## src/rtl/fetch_pc_gen_pkg.sv

```systemverilog
// fetch_pc_gen_pkg: shared address width, PC increment and state encoding for fetch_pc_gen
package fetch_pc_gen_pkg;
  localparam int DEF_ADDR_WIDTH = 32;
  localparam int PC_INC = 4;
  typedef enum logic [1:0] {FPG_BOOT = 2'd0, FPG_RUN = 2'd1, FPG_HALT = 2'd2} fpg_state_e;
endpackage

```

## src/rtl/fetch_pc_gen_if.sv

```systemverilog
// fetch_pc_gen_if: fetch request, prediction and redirect signals around the PC generator
interface fetch_pc_gen_if #(parameter int ADDR_WIDTH = 32);
  logic [ADDR_WIDTH-1:0] next_pc, pc, predict_target_pc, fetch_pred_target;
  logic [ADDR_WIDTH-1:0] dec_redirect_pc, ex_redirect_pc, trap_redirect_pc;
  logic fetch_valid, fetch_ready, fetch_kill, predict_taken, fetch_pred_taken;
  logic dec_redirect, ex_redirect, trap_redirect, fetch_halt;
  modport master (
    output next_pc, pc, fetch_valid, fetch_kill, fetch_pred_taken, fetch_pred_target,
    input fetch_ready, predict_taken, predict_target_pc, dec_redirect, dec_redirect_pc,
    input ex_redirect, ex_redirect_pc, trap_redirect, trap_redirect_pc, fetch_halt
  );
  modport slave (
    input next_pc, pc, fetch_valid, fetch_kill, fetch_pred_taken, fetch_pred_target,
    output fetch_ready, predict_taken, predict_target_pc, dec_redirect, dec_redirect_pc,
    output ex_redirect, ex_redirect_pc, trap_redirect, trap_redirect_pc, fetch_halt
  );
endinterface

```

## src/rtl/fetch_pc_gen.sv

```systemverilog
// fetch_pc_gen: IF-stage next-PC select and fetch request; define FETCH_PC_GEN_PERF_EN for perf counters
module fetch_pc_gen
  import fetch_pc_gen_pkg::*;
#(
  parameter int ADDR_WIDTH = DEF_ADDR_WIDTH,
  parameter logic [ADDR_WIDTH-1:0] BOOT_ADDR = '0
) (
  input logic cpu_clk,
  input logic cpu_rst,
  fetch_pc_gen_if.master bus
`ifdef FETCH_PC_GEN_PERF_EN
  ,
  output logic [31:0] perf_ex_redirect_cnt,
  output logic [31:0] perf_pred_taken_cnt,
  output logic [31:0] perf_stall_cnt
`endif
);
  localparam logic [ADDR_WIDTH-1:0] ALIGN_MASK = ~ADDR_WIDTH'(3);
  fpg_state_e r_state;
  logic [ADDR_WIDTH-1:0] r_pc, w_next_pc;
  logic r_fetch_valid, w_adv, w_hard_redirect, w_redirect;
  assign w_adv = r_fetch_valid & bus.fetch_ready;
  assign w_hard_redirect = bus.trap_redirect | bus.ex_redirect;
  assign w_redirect = (r_state == FPG_RUN) & (w_hard_redirect | bus.dec_redirect);
  // Next fetch address; HALT only honours trap/EX redirects and otherwise re-reads pc
  always_comb
    w_next_pc = (cpu_rst || r_state == FPG_BOOT) ? BOOT_ADDR :
                bus.trap_redirect ? bus.trap_redirect_pc & ALIGN_MASK :
                bus.ex_redirect ? bus.ex_redirect_pc & ALIGN_MASK :
                (r_state == FPG_HALT) ? r_pc :
                bus.dec_redirect ? bus.dec_redirect_pc & ALIGN_MASK :
                (w_adv && bus.predict_taken) ? bus.predict_target_pc :
                w_adv ? r_pc + ADDR_WIDTH'(PC_INC) : r_pc;
  // Fetch FSM with registered pc and fetch_valid; a redirect beats a halt request
  always_ff @(posedge cpu_clk)
    if (cpu_rst) begin
      r_state <= FPG_BOOT;
      r_pc <= BOOT_ADDR;
      r_fetch_valid <= 1'b0;
    end else begin
      r_pc <= w_next_pc;
      case (r_state)
        FPG_BOOT: begin
          r_state <= FPG_RUN;
          r_fetch_valid <= 1'b1;
        end
        FPG_RUN: if (bus.fetch_halt && !w_redirect) begin
          r_state <= FPG_HALT;
          r_fetch_valid <= 1'b0;
        end
        FPG_HALT: if (!bus.fetch_halt || w_hard_redirect) begin
          r_state <= FPG_RUN;
          r_fetch_valid <= 1'b1;
        end
        default: begin
          r_state <= FPG_BOOT;
          r_fetch_valid <= 1'b0;
        end
      endcase
    end
  assign bus.next_pc = w_next_pc;
  assign bus.pc = r_pc;
  assign bus.fetch_valid = r_fetch_valid;
  assign bus.fetch_kill = !cpu_rst & w_redirect & r_fetch_valid & !bus.fetch_ready;
  assign bus.fetch_pred_taken = !cpu_rst & bus.predict_taken & r_fetch_valid & !w_redirect;
  assign bus.fetch_pred_target = cpu_rst ? '0 : bus.predict_target_pc;
`ifdef FETCH_PC_GEN_PERF_EN
  // Saturating event counters
  always_ff @(posedge cpu_clk)
    if (cpu_rst) begin
      perf_ex_redirect_cnt <= '0;
      perf_pred_taken_cnt <= '0;
      perf_stall_cnt <= '0;
    end else begin
      if (bus.ex_redirect && !(&perf_ex_redirect_cnt)) perf_ex_redirect_cnt <= perf_ex_redirect_cnt + 32'd1;
      if (bus.fetch_pred_taken && !(&perf_pred_taken_cnt)) perf_pred_taken_cnt <= perf_pred_taken_cnt + 32'd1;
      if (r_fetch_valid && !bus.fetch_ready && !(&perf_stall_cnt)) perf_stall_cnt <= perf_stall_cnt + 32'd1;
    end
`endif
endmodule

```

## src/flat_wrapper.sv

```systemverilog
// flat-port wrapper written by rule: the top's interface ports become plain ports
module fetch_pc_gen_flat import fetch_pc_gen_pkg::*;
#(
  parameter int ADDR_WIDTH = DEF_ADDR_WIDTH,
  parameter logic [ADDR_WIDTH-1:0] BOOT_ADDR = '0
)
  (cpu_clk, cpu_rst, bus_next_pc, bus_pc, bus_fetch_valid, bus_fetch_kill, bus_fetch_pred_taken, bus_fetch_pred_target, bus_fetch_ready, bus_predict_taken, bus_predict_target_pc, bus_dec_redirect, bus_dec_redirect_pc, bus_ex_redirect, bus_ex_redirect_pc, bus_trap_redirect, bus_trap_redirect_pc, bus_fetch_halt);
  fetch_pc_gen_if #(.ADDR_WIDTH(ADDR_WIDTH)) bus_i ();
  input logic cpu_clk;
  input logic cpu_rst;
  output wire logic [$bits(bus_i.next_pc)-1:0] bus_next_pc;
  output wire logic [$bits(bus_i.pc)-1:0] bus_pc;
  output wire logic [$bits(bus_i.fetch_valid)-1:0] bus_fetch_valid;
  output wire logic [$bits(bus_i.fetch_kill)-1:0] bus_fetch_kill;
  output wire logic [$bits(bus_i.fetch_pred_taken)-1:0] bus_fetch_pred_taken;
  output wire logic [$bits(bus_i.fetch_pred_target)-1:0] bus_fetch_pred_target;
  input wire logic [$bits(bus_i.fetch_ready)-1:0] bus_fetch_ready;
  input wire logic [$bits(bus_i.predict_taken)-1:0] bus_predict_taken;
  input wire logic [$bits(bus_i.predict_target_pc)-1:0] bus_predict_target_pc;
  input wire logic [$bits(bus_i.dec_redirect)-1:0] bus_dec_redirect;
  input wire logic [$bits(bus_i.dec_redirect_pc)-1:0] bus_dec_redirect_pc;
  input wire logic [$bits(bus_i.ex_redirect)-1:0] bus_ex_redirect;
  input wire logic [$bits(bus_i.ex_redirect_pc)-1:0] bus_ex_redirect_pc;
  input wire logic [$bits(bus_i.trap_redirect)-1:0] bus_trap_redirect;
  input wire logic [$bits(bus_i.trap_redirect_pc)-1:0] bus_trap_redirect_pc;
  input wire logic [$bits(bus_i.fetch_halt)-1:0] bus_fetch_halt;
  assign bus_next_pc = bus_i.next_pc;
  assign bus_pc = bus_i.pc;
  assign bus_fetch_valid = bus_i.fetch_valid;
  assign bus_fetch_kill = bus_i.fetch_kill;
  assign bus_fetch_pred_taken = bus_i.fetch_pred_taken;
  assign bus_fetch_pred_target = bus_i.fetch_pred_target;
  assign bus_i.fetch_ready = bus_fetch_ready;
  assign bus_i.predict_taken = bus_predict_taken;
  assign bus_i.predict_target_pc = bus_predict_target_pc;
  assign bus_i.dec_redirect = bus_dec_redirect;
  assign bus_i.dec_redirect_pc = bus_dec_redirect_pc;
  assign bus_i.ex_redirect = bus_ex_redirect;
  assign bus_i.ex_redirect_pc = bus_ex_redirect_pc;
  assign bus_i.trap_redirect = bus_trap_redirect;
  assign bus_i.trap_redirect_pc = bus_trap_redirect_pc;
  assign bus_i.fetch_halt = bus_fetch_halt;
  fetch_pc_gen #(.ADDR_WIDTH(ADDR_WIDTH), .BOOT_ADDR(BOOT_ADDR)) u_core (.cpu_clk(cpu_clk), .cpu_rst(cpu_rst), .bus(bus_i));
endmodule
```

## config.mk

```make
export PLATFORM = asap7
export DESIGN_NAME = fetch_pc_gen_flat
export DESIGN_NICKNAME = d
export VERILOG_FILES = /design/src/rtl/fetch_pc_gen_pkg.sv /design/src/rtl/fetch_pc_gen_if.sv /design/src/rtl/fetch_pc_gen.sv /design/src/flat_wrapper.sv
export SDC_FILE = /design/constraint.sdc
export NUM_CORES = 1
export LEC_CHECK = 0
export BUFFER_PORTS_ARGS = -buffer_cell BUFx3_ASAP7_75t_R
export CAP_MARGIN = 30
export CORE_MARGIN = 1
export CORE_UTILIZATION = 35
export CORNER = WC
export DETAILED_ROUTE_END_ITERATION = 6
export GPL_ROUTABILITY_DRIVEN = 0
export GPL_TIMING_DRIVEN = 0
export PLACE_DENSITY = 0.78
export SLEW_MARGIN = 20
export SYNTH_ARGS = -nofsm -noshare
export SYNTH_HDL_FRONTEND = slang
export SYNTH_SLANG_ARGS = --single-unit
export TNS_END_PERCENT = 30
```

## constraint.sdc

```tcl
# times in ps, capacitances in fF
create_clock -name cpu_clk -period 640 [get_ports cpu_clk]
set_clock_uncertainty 20 [all_clocks]
set_input_delay 128 -clock cpu_clk [delete_from_list [all_inputs] [get_ports cpu_clk]]
set_output_delay 128 -clock cpu_clk [all_outputs]
set_load 0.5 [all_outputs]
```

## asap7_excerpts/config.mk

```make
# Excerpt of asap7/config.mk
# The design's config.mk overrides what is set with ?=.
export DONT_USE_CELLS          = *x1p*_ASAP7* *xp*_ASAP7*
export DONT_USE_CELLS          += SDF* ICG*
export IO_PLACER_H             ?= M4
export IO_PLACER_V             ?= M5
export PLACE_DENSITY ?= 0.60
export MIN_ROUTING_LAYER       ?= M2
export MIN_CLK_ROUTING_LAYER   ?= M4
export MAX_ROUTING_LAYER       ?= M7
```

## asap7_excerpts/tech.lef

```lef
# Excerpt of asap7/lef/asap7_tech_1x_201209.lef
LAYER M2
  TYPE ROUTING ;
  DIRECTION HORIZONTAL ;
  WIDTH 0.018 ;
  PITCH 0.045 0.036 ;
END M2
LAYER M3
  TYPE ROUTING ;
  DIRECTION VERTICAL ;
  PITCH 0.036 ;
  WIDTH 0.018 ;
END M3
LAYER M4
  TYPE ROUTING ;
  DIRECTION HORIZONTAL ;
  PITCH 0.048 ;
  WIDTH 0.024 ;
END M4
LAYER M5
  TYPE ROUTING ;
  DIRECTION VERTICAL ;
  PITCH 0.048 ;
  WIDTH 0.024 ;
END M5
LAYER M6
  TYPE ROUTING ;
  DIRECTION HORIZONTAL ;
  PITCH 0.064 ;
  WIDTH 0.032 ;
END M6
LAYER M7
  TYPE ROUTING ;
  DIRECTION VERTICAL ;
  PITCH 0.064 ;
  WIDTH 0.032 ;
  TYPE ROUTING ;
  DIRECTION VERTICAL ;
END M7
# Excerpt of asap7/lef/asap7sc7p5t_28_R_1x_220121a.lef
SITE asap7sc7p5t
  CLASS CORE ;
  SIZE 0.054 BY 0.270 ;
END asap7sc7p5t
```

## asap7_excerpts/setRC.tcl

```tcl
# Excerpt of asap7/setRC.tcl
# kohm/um and fF/um, for estimates until the routed wires are extracted.
set_layer_rc -layer M2 -resistance 4.62311E-02 -capacitance 1.84542E-01
set_layer_rc -layer M3 -resistance 3.63251E-02 -capacitance 1.53955E-01
set_layer_rc -layer M4 -resistance 2.03083E-02 -capacitance 1.89434E-01
set_layer_rc -layer M5 -resistance 1.93005E-02 -capacitance 1.71593E-01
set_layer_rc -layer M6 -resistance 1.18619E-02 -capacitance 1.76146E-01
set_layer_rc -layer M7 -resistance 1.25311E-02 -capacitance 1.47030E-01
set_wire_rc -signal -resistance 3.23151E-02 -capacitance 1.73323E-01
set_wire_rc -clock -resistance 5.13971E-02 -capacitance 1.44549E-01
```

## asap7_excerpts/cells.lib

```liberty
/* Parts of the Liberty data used for synthesis and timing (excerpt, values as in the source). It
   holds, for a selection of cell families, the type with the most total area after synthesis of the
   first run. It also covers part of the worst setup path after synthesis of the first run. Delay
   tables are given for some arcs of that path, cut to the rows and columns near its slews and
   loads. Where several tables fit an arc's edges, the slowest sets its delay; tables that set no
   delay on this path are left out. All files have the units and conditions of the first. Everything
   else is left out. */
/* asap7/lib/NLDM/asap7sc7p5t_AO_RVT_SS_nldm_211120.lib.gz */
library (asap7sc7p5t_AO_RVT_SS_nldm_211120) {
  delay_model : table_lookup;
  capacitive_load_unit (1,ff);
  leakage_power_unit : "1pW";
  time_unit : "1ps";
  voltage_unit : "1V";
  input_threshold_pct_fall : 50;
  input_threshold_pct_rise : 50;
  nom_temperature : 100;
  nom_voltage : 0.63;
  output_threshold_pct_fall : 50;
  output_threshold_pct_rise : 50;
  slew_lower_threshold_pct_fall : 10;
  slew_lower_threshold_pct_rise : 10;
  slew_upper_threshold_pct_fall : 90;
  slew_upper_threshold_pct_rise : 90;
  operating_conditions (PVT_0P63V_100C) {
    process : 1;
    temperature : 100;
    voltage : 0.63;
  }
  cell (AO21x1_ASAP7_75t_R) {
    area : 0.08748;
    leakage_power () {
      value : 1595.57;
    }
    pin (Y) {
      direction : output;
      function : "(A1 * A2) + (B)";
      max_capacitance : 46.08;
    }
    pin (A1) {
      direction : input;
      capacitance : 0.514506;
    }
    pin (A2) {
      direction : input;
      capacitance : 0.528252;
    }
    pin (B) {
      direction : input;
      capacitance : 0.529141;
    }
  }
}
/* asap7/lib/NLDM/asap7sc7p5t_INVBUF_RVT_SS_nldm_220122.lib.gz */
library (asap7sc7p5t_INVBUF_RVT_SS_nldm_211120) {
  lu_table_template (delay_template_7x7_x1) {
    variable_1 : input_net_transition;
    variable_2 : total_output_net_capacitance;
  }
  cell (BUFx2_ASAP7_75t_R) {
    area : 0.0729;
    leakage_power () {
      value : 1885.9;
    }
    pin (Y) {
      direction : output;
      function : "A";
      max_capacitance : 92.16;
    }
    pin (A) {
      direction : input;
      capacitance : 0.5065;
    }
  }
  cell (BUFx6f_ASAP7_75t_R) {
    area : 0.1458;
    pin (Y) {
      direction : output;
      function : "A";
      max_capacitance : 184.32;
      timing () {
        related_pin : "A";
        timing_sense : positive_unate;
        timing_type : combinational;
        cell_fall (delay_template_7x7_x1) {
          index_1 ("10, 20, 40");
          index_2 ("2.88, 5.76, 11.52, 23.04");
          values ( \
            "25.3251, 28.6431, 34.2268, 44.2316", \
            "28.8082, 32.1925, 37.8381, 47.8333", \
            "35.6888, 39.0962, 44.7122, 54.6717" \
          );
        }
      }
    }
    pin (A) {
      direction : input;
      capacitance : 1.11924;
    }
  }
  cell (INVx1_ASAP7_75t_R) {
    area : 0.04374;
    pin (Y) {
      direction : output;
      function : "!A";
      max_capacitance : 46.08;
      timing () {
        related_pin : "A";
        timing_sense : negative_unate;
        timing_type : combinational;
        cell_fall (delay_template_7x7_x1) {
          index_1 ("5, 10");
          index_2 ("1.44, 2.88");
          values ( \
            "11.6397, 18.61", \
            "13.475, 20.5114" \
          );
        }
      }
    }
    pin (A) {
      direction : input;
      capacitance : 0.578766;
    }
  }
}
/* asap7/lib/NLDM/asap7sc7p5t_OA_RVT_SS_nldm_211120.lib.gz */
library (asap7sc7p5t_OA_RVT_SS_nldm_211120) {
  lu_table_template (delay_template_7x7_x1) {
    variable_1 : input_net_transition;
    variable_2 : total_output_net_capacitance;
  }
  cell (OA211x2_ASAP7_75t_R) {
    area : 0.11664;
    leakage_power () {
      value : 2244.72;
    }
    pin (Y) {
      direction : output;
      function : "(A1 * B * C) + (A2 * B * C)";
      max_capacitance : 92.16;
      timing () {
        related_pin : "A2";
        timing_sense : positive_unate;
        timing_type : combinational;
        cell_fall (delay_template_7x7_x1) {
          index_1 ("10, 20, 40");
          index_2 ("1.44, 2.88");
          values ( \
            "50.0065, 56.1222", \
            "52.4528, 58.554", \
            "58.2497, 64.3504" \
          );
        }
      }
    }
    pin (A1) {
      direction : input;
      capacitance : 0.452518;
    }
    pin (A2) {
      direction : input;
      capacitance : 0.481403;
    }
    pin (B) {
      direction : input;
      capacitance : 0.364942;
    }
    pin (C) {
      direction : input;
      capacitance : 0.375156;
    }
  }
}
/* asap7/lib/NLDM/asap7sc7p5t_SEQ_RVT_SS_nldm_220123.lib */
library (asap7sc7p5t_SEQ_RVT_SS_nldm_220123) {
  cell (DFFHQNx1_ASAP7_75t_R) {
    area : 0.2916;
    leakage_power () {
      value : 3148.24;
    }
    pin (QN) {
      direction : output;
      function : "IQN";
      max_capacitance : 46.08;
    }
    pin (CLK) {
      direction : input;
      capacitance : 0.446638;
    }
    pin (D) {
      direction : input;
      capacitance : 0.524726;
    }
    ff (IQN,IQNN) {
      clocked_on : "CLK";
      next_state : "!D";
    }
  }
}
/* asap7/lib/NLDM/asap7sc7p5t_SIMPLE_RVT_SS_nldm_211120.lib.gz */
library (asap7sc7p5t_SIMPLE_RVT_SS_nldm_211120) {
  lu_table_template (delay_template_7x7_x1) {
    variable_1 : input_net_transition;
    variable_2 : total_output_net_capacitance;
  }
  cell (OR3x1_ASAP7_75t_R) {
    area : 0.08748;
    leakage_power () {
      value : 1201.74;
    }
    pin (Y) {
      direction : output;
      function : "(A) + (B) + (C)";
      max_capacitance : 46.08;
      timing () {
        related_pin : "C";
        timing_sense : positive_unate;
        timing_type : combinational;
        cell_fall (delay_template_7x7_x1) {
          index_1 ("10, 20, 40");
          index_2 ("0.72, 1.44");
          values ( \
            "44.2832, 49.8127", \
            "46.2898, 51.8108", \
            "49.9615, 55.4759" \
          );
        }
      }
    }
    pin (A) {
      direction : input;
      capacitance : 0.549179;
    }
    pin (B) {
      direction : input;
      capacitance : 0.510903;
    }
    pin (C) {
      direction : input;
      capacitance : 0.511424;
    }
  }
  cell (XNOR2x1_ASAP7_75t_R) {
    area : 0.17496;
    pin (Y) {
      direction : output;
      function : "(A * B) + (!A * !B)";
      max_capacitance : 46.08;
      timing () {
        related_pin : "B";
        timing_sense : positive_unate;
        timing_type : combinational;
        when : "A";
        cell_fall (delay_template_7x7_x1) {
          index_1 ("20, 40, 80");
          index_2 ("0.72, 1.44");
          values ( \
            "31.0089, 34.7693", \
            "37.6758, 41.4012", \
            "47.159, 50.9787" \
          );
        }
      }
    }
    pin (A) {
      direction : input;
      capacitance : 1.3931;
    }
    pin (B) {
      direction : input;
      capacitance : 1.40192;
    }
  }
}
```

* Cells and area after synthesis of the first run, for the excerpt's cell types
** Cells by type
- DFFHQNx1 :: number 34, area of all instances 9.914 um^2
- OA211x2 :: number 59, area of all instances 6.882 um^2
- BUFx2 :: number 72, area of all instances 5.249 um^2
- AO21x1 :: number 48, area of all instances 4.199 um^2
- OR3x1 :: number 46, area of all instances 4.024 um^2
- XNOR2x1 :: number 13, area of all instances 2.274 um^2
- INVx1 :: number 39, area of all instances 1.706 um^2
- BUFx6f :: number 4, area of all instances 0.583 um^2
- other types (18) :: number 211, area of all instances 22.074 um^2
- total :: number 526, area of all instances 56.906 um^2

* Slew, load and delay along the worst setup path after synthesis of the first run
No wires, ideal clock.
** Launch
- Kind :: input -> output
- Input arrival :: 128.0 ps
** Arcs
- INVx1 :: timing arc A->Y, edge in and out rise->fall, input transition 0.0 ps, load 1.53 fF, arc delay 10.2 ps, output arrival 138.2 ps
- OR4x1 :: timing arc C->Y, edge in and out fall->fall, input transition 17.4 ps, load 4.19 fF, arc delay 82.2 ps, output arrival 220.4 ps
- OR4x1 :: timing arc D->Y, edge in and out fall->fall, input transition 56.5 ps, load 1.12 fF, arc delay 68.7 ps, output arrival 289.1 ps
- BUFx6f :: timing arc A->Y, edge in and out fall->fall, input transition 27.0 ps, load 6.78 fF, arc delay 35.6 ps, output arrival 324.7 ps
- OR3x1 :: timing arc C->Y, edge in and out fall->fall, input transition 18.9 ps, load 1.40 fF, arc delay 51.3 ps, output arrival 376.0 ps
- XNOR2x1 :: timing arc B->Y, edge in and out fall->fall, input transition 26.0 ps, load 0.96 fF, arc delay 34.3 ps, output arrival 410.3 ps
- OA211x2 :: timing arc A2->Y, edge in and out fall->fall, input transition 20.0 ps, load 1.12 fF, arc delay 51.1 ps, output arrival 461.3 ps
- BUFx6f :: timing arc A->Y, edge in and out fall->fall, input transition 22.9 ps, load 0.50 fF, arc delay 27.0 ps, output arrival 488.3 ps
** At the end point
- Arrival :: 488.3 ps
- Required time :: 492.0 ps
- Slack :: 3.7 ps

==> run_results.csv, run 1 <==
group,metric,value,unit
final_layout,drive_gt1_frac,0.673,
logic_synthesis,synth_nets,662,
logic_synthesis,synthAdderAreaFrac,0,
routing,wl,2180,microns
setup_path,required,492,ps
routing,dr.pass1.iters,4,
global_routing,grt_usage,0.119,
logic_synthesis,ys_async_sr_fraction,0,
pwr,p_leak,1.24,uW
setup_path,crit_buf_inv,3,
floorplan,die_w,14.8,microns
logic_synthesis,yosysTopAreaCell,"DFFHQNx1",
timing,timing.fmax,1350,MHz
placement,dpl_cell_area,79.5,sq um
timing,rsz0062_at_grt,"true",
logic_synthesis,synth_comb_area_leader,"compound AO/OA/AOI/OAI gates",
timing,fin_ws,-101,ps
setup_path,cp_common_cell,"OR3x1",
clock_tree,clock_latency,83,ps
floorplan,rows,46,
floorplan,start_util,0.361,
timing,hold_viol,0,
setup_path,crit_family,"simple AND/OR/NAND/NOR gates",
routing,top_layer,"M5",
setup_path,cpMaxStageDelayCell,"DFFHQNx1",
timing,period_share,1.16,
logic_synthesis,synth_most_common_cell,"BUFx2",
logic_synthesis,synth_area_leaders,"DFFHQNx1 (17%), OA211x2 (12%), OA21x2 (11%), BUFx2 (9.2%), AO21x1 (7.4%)",
timing,setup_viol_count_final,31,
logic_synthesis,post_synth_and_or_nand_nor_area_fraction,0.242,
routing,drt_iter0_markers,142,
logic_synthesis,ys_types,26,
logic_synthesis,ys_seq_area_frac,0.174,
global_routing,grt_max_degree,11,
final_layout,finalInstanceArea,81.4,sq um
global_routing,grt_pass1_vias,5877,
clock_tree,cts.reportedPaths.clkPinSlew,34,ps
routing,wl_per_cell,2.54,microns
clock_tree,cts_buffer_depth,2,
final_layout,syn_to_final_growth,43.0,%
setup_path,worstPathMaxFanout,10,
timing,slew_headroom,0.666,
logic_synthesis,ys_ff_latch,34,
clock_tree,htree_levels,2,
setup_path,slowest_delay,91,ps
final_layout,ff_latch_area,9.91,sq um
final_layout,diodes,0,
min_path,hp-class,"input port to flop",
pwr,p_per_area,1980,mW/mm^2
floorplan,ios,235,
timing,final-max-slew-violation-count,0,
logic_synthesis,postSynthAreaPerCell,0.108,sq um
status,violations,"negative setup slack",
final_layout,finalNetCount,905,
clock_tree,cts-root-buf,"BUFx4",
final_layout,multi_input_area,39.1,sq um
timing,min_period,741,ps
routing,ant_nets,0,
setup_path,endpoint_kind,"primary output",
logic_synthesis,synth_flop_cell,"DFFHQNx1",
routing,m2_length,775,microns
logic_synthesis,synth.top_cell.area_share,0.174,
logic_synthesis,synth_commonest_cells,"BUFx2 (72), OA21x2 (61), OA211x2 (59)",
logic_synthesis,postSynthCellCount,526,
setup_path,startpoint_type,"flop",
pwr,peakVddDrop,0.712,mV
routing,m4_length,325,microns
setup_path,crit_type,"flop to primary output",
global_routing,grt_pass1_wl,3130,microns
clock_tree,numCtsBuffers,5,
setup_path,cp.arrival,593,ps
final_layout,fin_util,0.516,
placement,dp_hpwl,1700,microns
logic_synthesis,synth_xor_area_frac,0.0682,
status,run_status,"finished with violations",
routing,vias,6237,
logic_synthesis,syn_area,56.9,sq um
setup_path,worstPathCellList,"OR3x1 -> OR4x2 -> BUFx4f -> OR3x1 -> XNOR2x1 -> AO21x1 -> OA211x2 -> BUFx2 -> BUFx3",
clock_tree,cts_tree,"done",
logic_synthesis,ys_warn_count,1,
routing,drcViolationCount,0,
floorplan,design.die.area,218,sq um
timing,whs,38.5,ps
pwr,fin_total_pwr,161,uW
final_layout,fillers,919,
routing,vias_per_cell,7.25,
run,maxCapViolations,0,
clock_tree,clock_sinks,34,
timing,worstMarginPinSlew,107,ps
floorplan,coreArea,158,sq um
placement,io_buffers,228,
logic_synthesis,synth_compound_area_frac,0.376,
floorplan,die_h,14.8,microns
global_routing,overflow,0,
routing,wl_m3,904,microns
## layout make-up
type	count	area share
inverter	40	0.0226
clock buffer	6	0.00770
buffer	73	0.0742
sequential	34	0.122
timing repair buffer	243	0.260
tap	92	0.0330
multi-input combinational	372	0.481
## layout by cell type (no fill, tap or decap), drive strengths merged
cell	count
AND2	39
AND3	20
AND4	3
AO21	48
AO211	1
AO221	17
AOI211	1
BUF	322
DFFHQN	34
INV	40
NAND2	6
NOR2	4
OA21	61
OA211	59
OA22	5
OAI21	4
OR2	14
OR3	46
OR4	19
OR5	2
XNOR2	23
## repair_timing
item,4_1_cts,5_1_grt
resized for setup,22,7
pin swaps,27,6
setup endpoints to repair,32,32
hold endpoints to repair,0,0
hold buffers,0,0
gates cloned,1,0
setup buffers,13,1
## worst paths after layout
path / from / end / slack [ps] / depth (start not counted)
max: u_core.bus.pc[5]$_SDFF_PP0_ / bus_next_pc[12] / -101 / 9
min: cpu_rst / u_core.r_state[0]$_SDFFE_PP0P_ / 38 / 2
max reg2reg: u_core.bus.pc[5]$_SDFF_PP0_ / u_core.bus.pc[20]$_SDFF_PP0_ / 105 / 9
min reg2reg: u_core.r_state[1]$_SDFFE_PP0P_ / u_core.r_state[0]$_SDFFE_PP0P_ / 111 / 2
## metal layers
layer	vias to the layer above	global-route usage
M1	2333	-
M2	3176	0.265
M3	584	0.214
M4	144	0.0510
M5	0	0.0569
M6	0	0
M7	-	0
## state kept, by name, indices dropped and copies added (netlist names)
name / count
u_core.bus.pc: 32
u_core.r_state: 2
## logic make-up (layout without fill, tap and decap cells)
family / after synthesis / count (layout)
flip-flops: 34 / 34
AND/OR/NAND/NOR: 153 / 153
buffers and inverters: 120 / 362
XOR/XNOR: 23 / 23
AO/OA/AOI/OAI: 196 / 196
## where the power goes
| group | switching (uW) | internal, uW | total, uW |
|---|---|---|---|
| Clock | 17.2 | 13.3 | 30.5 |
| Sequential | 2.21 | 52.5 | 54.8 |
| Combinational | 28.5 | 46.4 | 76.0 |
| Total | 47.9 | 112 | 161 |
## metrics by stage
stage,instances,setup WS (ps),setup TNS (ps)
global placement,846,-85.7,-1364
finish,860,-101,-2340
detailed placement,846,-85.3,-1365
CTS,860,-97.8,-2283
global route,860,-115,-2733
floorplan,526,3.67,0
## worst register-to-register path: cells and delay by family, from the launching register on
family / cells / stage delay [ps]
AO/OA/AOI/OAI: 2 / 56
buffers and inverters: 3 / 98
flip-flops: 1 / 91
AND/OR/NAND/NOR: 4 / 253
Note: power is estimated with default switching activity, not from simulation.
==> run 2: changes to the inputs <==
--- a/config.mk
+++ b/config.mk
@@ -7,6 +7,7 @@
 export LEC_CHECK = 0
 export BUFFER_PORTS_ARGS = -buffer_cell BUFx3_ASAP7_75t_R
 export CAP_MARGIN = 30
+export CORE_ASPECT_RATIO = 1.75
 export CORE_MARGIN = 1
 export CORE_UTILIZATION = 35
 export CORNER = WC
==> run_results.csv, run 2 (synthesis gave the netlist of run 1 again) <==
group,metric,value,unit
status,run_status,"finished with violations",
status,violations,"negative setup slack",
setup_path,r2r_cells,8,
placement,io_buffers,228,
timing,hold_viol,0,
run,maxCapViolations,0,
routing,wl,2260,microns
pwr,p_leak,1.25,uW
setup_path,r2r_start,"u_core.bus.pc[3]$_SDFF_PP0_",
routing,wl_per_cell,2.52,microns
timing,setup_viol_count_final,31,
pwr,power.internal,119,uW
routing,ant_nets,0,
floorplan,start_util,0.354,
clock_tree,cts_buffer_depth,2,
final_layout,fillers,987,
clock_tree,htree_levels,2,
routing,vias_per_cell,6.96,
pwr,p_clk_frac,0.224,
global_routing,grt_usage,0.121,
timing,final-max-slew-violation-count,0,
setup_path,r2r_end,"u_core.bus.pc[16]$_SDFF_PP0_",
setup_path,endpoint_kind,"primary output",
pwr,fin_total_pwr,170,uW
routing,drcViolationCount,0,
final_layout,final_common_cell,"BUFx3",
timing,fin_ws,-109,ps
global_routing,grt_pass1_vias,6067,
pwr,seqPwrFrac,0.324,
clock_tree,holdBufCountCts,0,
timing,period_share,1.17,
final_layout,largest_reg_flops,32,
timing,tns,-2319,ps
setup_path,cp.arrival,601,ps
floorplan,coreArea,161,sq um
global_routing,overflow,0,
pwr,peakVddDrop,0.949,mV
timing,min_period,749,ps
timing,worstMarginPinSlew,106,ps
routing,dr.pass1.iters,4,
routing,vias,6235,
clock_tree,numCtsBuffers,5,
pwr,p_sw_frac,0.292,
timing,slew_headroom,0.669,
timing,rsz0062_at_grt,"true",
final_layout,multi_input_area,39.2,sq um
min_path,whs_path_depth,2,
pwr,p_per_area,2050,mW/mm^2
floorplan,design.die.area,220,sq um
global_routing,grt_pass1_wl,3270,microns
final_layout,syn_to_final_growth,45.4,%
min_path,holdPathEnd,"u_core.r_state[0]$_SDFFE_PP0P_",
final_layout,ff_latch_area,9.91,sq um
global_routing,grt_max_degree,11,
setup_path,crit_type,"flop to primary output",
final_layout,most-common-layout-cells,"BUFx3 (242), BUFx2 (70), OA21x2 (61)",
final_layout,diodes,0,
min_path,min_from,"cpu_rst",
timing,timing.fmax,1340,MHz
placement,dp_hpwl,1820,microns
clock_tree,clock_latency,82,ps
final_layout,drive_gt1_frac,0.674,
clock_tree,clock_sinks,34,
clock_tree,cts_tree,"done",
setup_path,startpoint_type,"flop",
floorplan,rows,62,
floorplan,die_h,18.9,microns
final_layout,fin_util,0.514,
floorplan,ios,235,
setup_path,r2r_slack,115,ps
min_path,hp-class,"input port to flop",
setup_path,required,492,ps
clock_tree,cts.reportedPaths.clkPinSlew,35,ps
routing,drt_iter0_markers,106,
floorplan,die_w,11.6,microns
pwr,p_comb_frac,0.452,
final_layout,stdcell_count,896,
setup_path,worstPathMaxFanout,9,
final_layout,finalNetCount,907,
placement,pre_cts_ws,-85.9,ps
pwr,switchingPower,49.6,uW
placement,placedCellCount,878,
clock_tree,cts-root-buf,"BUFx4",
run 2: cell types whose count changed in the layout (fill, tap and decap cells not counted), sizes merged:
cell | previous run | this run
BUF | 322 | 326
run 2: how the worst max path moves through the flow:
stage | cells past startpoint | end | from
finish | 9 | bus_next_pc[30] | u_core.bus.pc[3]$_SDFF_PP0_
detailed placement | 10 | bus_next_pc[30] | bus_fetch_ready
global placement | 10 | bus_next_pc[30] | bus_fetch_ready
CTS | 9 | bus_next_pc[30] | u_core.bus.pc[3]$_SDFF_PP0_
floorplan | 8 | bus_next_pc[30] | bus_fetch_ready
global route | 9 | bus_next_pc[30] | u_core.bus.pc[3]$_SDFF_PP0_
run 2: power groups by stage:
stage / clock network (uW) / logic [uW] / registers [uW]
3_5_place_dp: 0 / 74.8 / 56.9
5_1_grt: 39.4 / 79.7 / 55.0
6_report: 38.0 / 76.7 / 54.9
4_1_cts: 38.3 / 77.0 / 54.8
3_3_place_gp: 0 / 74.5 / 56.8
2_1_floorplan: 0 / 41.5 / 56.4
run 2: critical path: stages, from the launching register on:
cell,delay (ps)
DFFHQNx1,89
OR3x1,51
OR4x2,83
OR4x1,64
BUFx6f,37
OR3x1,53
XNOR2x1,35
OA211x2,52
BUFx6f,28
BUFx6f,23
run 2: stage by stage:
step	hold slack (ps)	area [sq um]
after floorplan	101	56.9
after global placement	113	80.5
after detailed placement	113	80.5
after CTS	34.2	82.9
after global routing	33.6	82.8
final	36.0	82.8
run 2: metal layers:
layer | vias up | GRT usage | wire [microns]
M5 | 0 | 0.0521 | 150
M2 | 3275 | 0.211 | 671
M7 | - | 0 | 0
M4 | 142 | 0.0373 | 222
M3 | 477 | 0.283 | 1210
M6 | 0 | 0 | 0
M1 | 2341 | - | -
run 2: final cells by class:
cell class,instances,share of cell area
multi-input combinational,372,0.474
timing repair buffer,242,0.255
sequential,34,0.120
buffer,76,0.0754
tap,124,0.0437
inverter,40,0.0220
clock buffer,8,0.0109
run 2: repair_timing:
item	CTS	global route
setup endpoints to repair	32	32
resized for setup	26	2
setup buffers	13	1
pin swaps	18	11
==> run 3: changes to the inputs <==
--- a/config.mk
+++ b/config.mk
@@ -13,8 +13,8 @@
 export CORNER = WC
 export DETAILED_ROUTE_END_ITERATION = 6
 export GPL_ROUTABILITY_DRIVEN = 0
-export GPL_TIMING_DRIVEN = 0
 export PLACE_DENSITY = 0.78
+export REMOVE_ABC_BUFFERS = 1
 export SLEW_MARGIN = 20
 export SYNTH_ARGS = -nofsm -noshare
 export SYNTH_HDL_FRONTEND = slang
==> run_results.csv, run 3 (synthesis gave the netlist of run 1 again) <==
group,metric,value,unit
floorplan,ios,235,
placement,dp_hpwl,1550,microns
status,run_status,"finished with violations",
final_layout,finalNetCount,860,
routing,vias_per_cell,6.85,
floorplan,die_h,18.9,microns
min_path,hp-class,"input port to flop",
global_routing,grt_pass1_vias,5636,
timing,worstMarginPinSlew,192,ps
floorplan,die_w,11.6,microns
timing,timing.fmax,1380,MHz
clock_tree,cts-root-buf,"BUFx4",
min_path,holdPathEnd,"u_core.r_state[0]$_SDFFE_PP0P_",
timing,setup_viol_count_final,28,
setup_path,required,492,ps
floorplan,coreArea,161,sq um
timing,hold_viol,0,
global_routing,overflow,0,
floorplan,rows,62,
floorplan,design.die.area,220,sq um
routing,vias,5816,
routing,wl,1900,microns
routing,wl_per_cell,2.24,microns
routing,dr.pass1.iters,3,
final_layout,drive_gt1_frac,0.654,
pwr,p_per_area,2040,mW/mm^2
final_layout,diodes,0,
routing,ant_nets,0,
clock_tree,holdBufCountCts,0,
timing,rsz0062_at_grt,"true",
status,violations,"negative setup slack",
final_layout,fillers,933,
setup_path,worstPathMaxFanout,5,
clock_tree,numCtsBuffers,5,
pwr,peakVddDrop,0.692,mV
routing,drt_iter0_markers,109,
routing,drcViolationCount,0,
run,maxCapViolations,0,
timing,fin_ws,-84.0,ps
timing,final-max-slew-violation-count,0,
clock_tree,clock_latency,81,ps
placement,dpl_cell_area,78.0,sq um
setup_path,r2r_slack,145,ps
final_layout,finalInstanceArea,79.3,sq um
setup_path,r2r_start,"u_core.bus.pc[3]$_SDFF_PP0_",
setup_path,crit_type,"flop to primary output",
min_path,min_from,"cpu_rst",
clock_tree,cts.reportedPaths.clkPinSlew,35,ps
clock_tree,clock_sinks,34,
clock_tree,htree_levels,2,
global_routing,grt_usage,0.102,
timing,min_period,724,ps
floorplan,start_util,0.354,
timing,period_share,1.13,
setup_path,endpoint_kind,"primary output",
setup_path,cp.arrival,576,ps
final_layout,most-common-layout-cells,"BUFx3 (237), OA21x2 (61), OA211x2 (59)",
final_layout,largest_reg_flops,32,
final_layout,syn_to_final_growth,39.3,%
global_routing,grt_max_degree,45,
final_layout,fin_util,0.493,
pwr,p_leak,1.16,uW
clock_tree,cts_buffer_depth,2,
setup_path,r2r_end,"u_core.bus.pc[26]$_SDFF_PP0_",
setup_path,startpoint_type,"flop",
final_layout,final_common_cell,"BUFx3",
timing,slew_headroom,0.400,
pwr,fin_total_pwr,162,uW
global_routing,grt_pass1_wl,2820,microns
setup_path,r2r_cells,8,
min_path,whs_path_depth,2,
placement,io_buffers,228,
clock_tree,cts_tree,"done",
[run 3: cell types whose count changed in the layout (fill, tap and decap cells not counted), sizes merged]
cell / delta
BUF: -47
[run 3: metal layers]
metal	global-route usage	wire length [microns]	vias up
M1	-	-	2246
M2	0.177	560	3034
M3	0.237	1030	403
M4	0.0298	185	133
M5	0.0450	125	0
M6	0	0	0
M7	0	0	-
[run 3: power breakdown]
part           internal (uW)  switching (uW)  leakage (uW)
Clock                   17.7            17.5        0.0139
Combinational           44.1            26.7          1.06
Sequential              52.5            1.97        0.0920
Total                    114            46.2          1.16
[run 3: metrics by stage]
step	setup slack [ps]	hold WS, ps	instances	setup TNS, ps
after CTS	-87.6	36.1	849	-1886
after global placement	-35.6	110	840	-369
after global routing	-98.8	35.8	849	-2159
final	-84.0	38.8	849	-1705
after floorplan	-98.3	101	446	-2343
after detailed placement	-37.0	110	840	-398
[run 3: worst max-delay path, stage by stage, from the launching register on]
cell	delay (ps)
DFFHQNx1	95
OR4x1	64
OR4x1	65
OR4x2	91
OR4x1	73
XNOR2x1	39
OA21x2	39
BUFx3	26
[run 3: timing repair]
action                     4_1_cts  5_1_grt
setup endpoints to repair       31       31
pin swaps                       15       10
resized for setup                7        8
setup buffers                    1        0
[run 3: layout make-up]
cell class,count,area (sq um),share of cell area
Multi-Input combinational cell,372,39.1,0.493
Timing Repair Buffer,271,23.9,0.301
Sequential cell,34,9.91,0.125
Tap cell,124,3.62,0.0456
Inverter,40,1.91,0.0241
Clock buffer,8,0.860,0.0109
[run 3: worst max-delay path by stage]
stage | start | to | slack, ps
final | u_core.bus.pc[6]$_SDFF_PP0_ | bus_next_pc[29] | -84
after global routing | u_core.bus.pc[6]$_SDFF_PP0_ | bus_next_pc[29] | -99
after CTS | u_core.bus.pc[3]$_SDFF_PP0_ | bus_next_pc[9] | -88
after detailed placement | bus_fetch_ready | bus_next_pc[16] | -37
after global placement | bus_fetch_ready | bus_next_pc[16] | -36
after floorplan | bus_trap_redirect | bus_next_pc[22] | -98
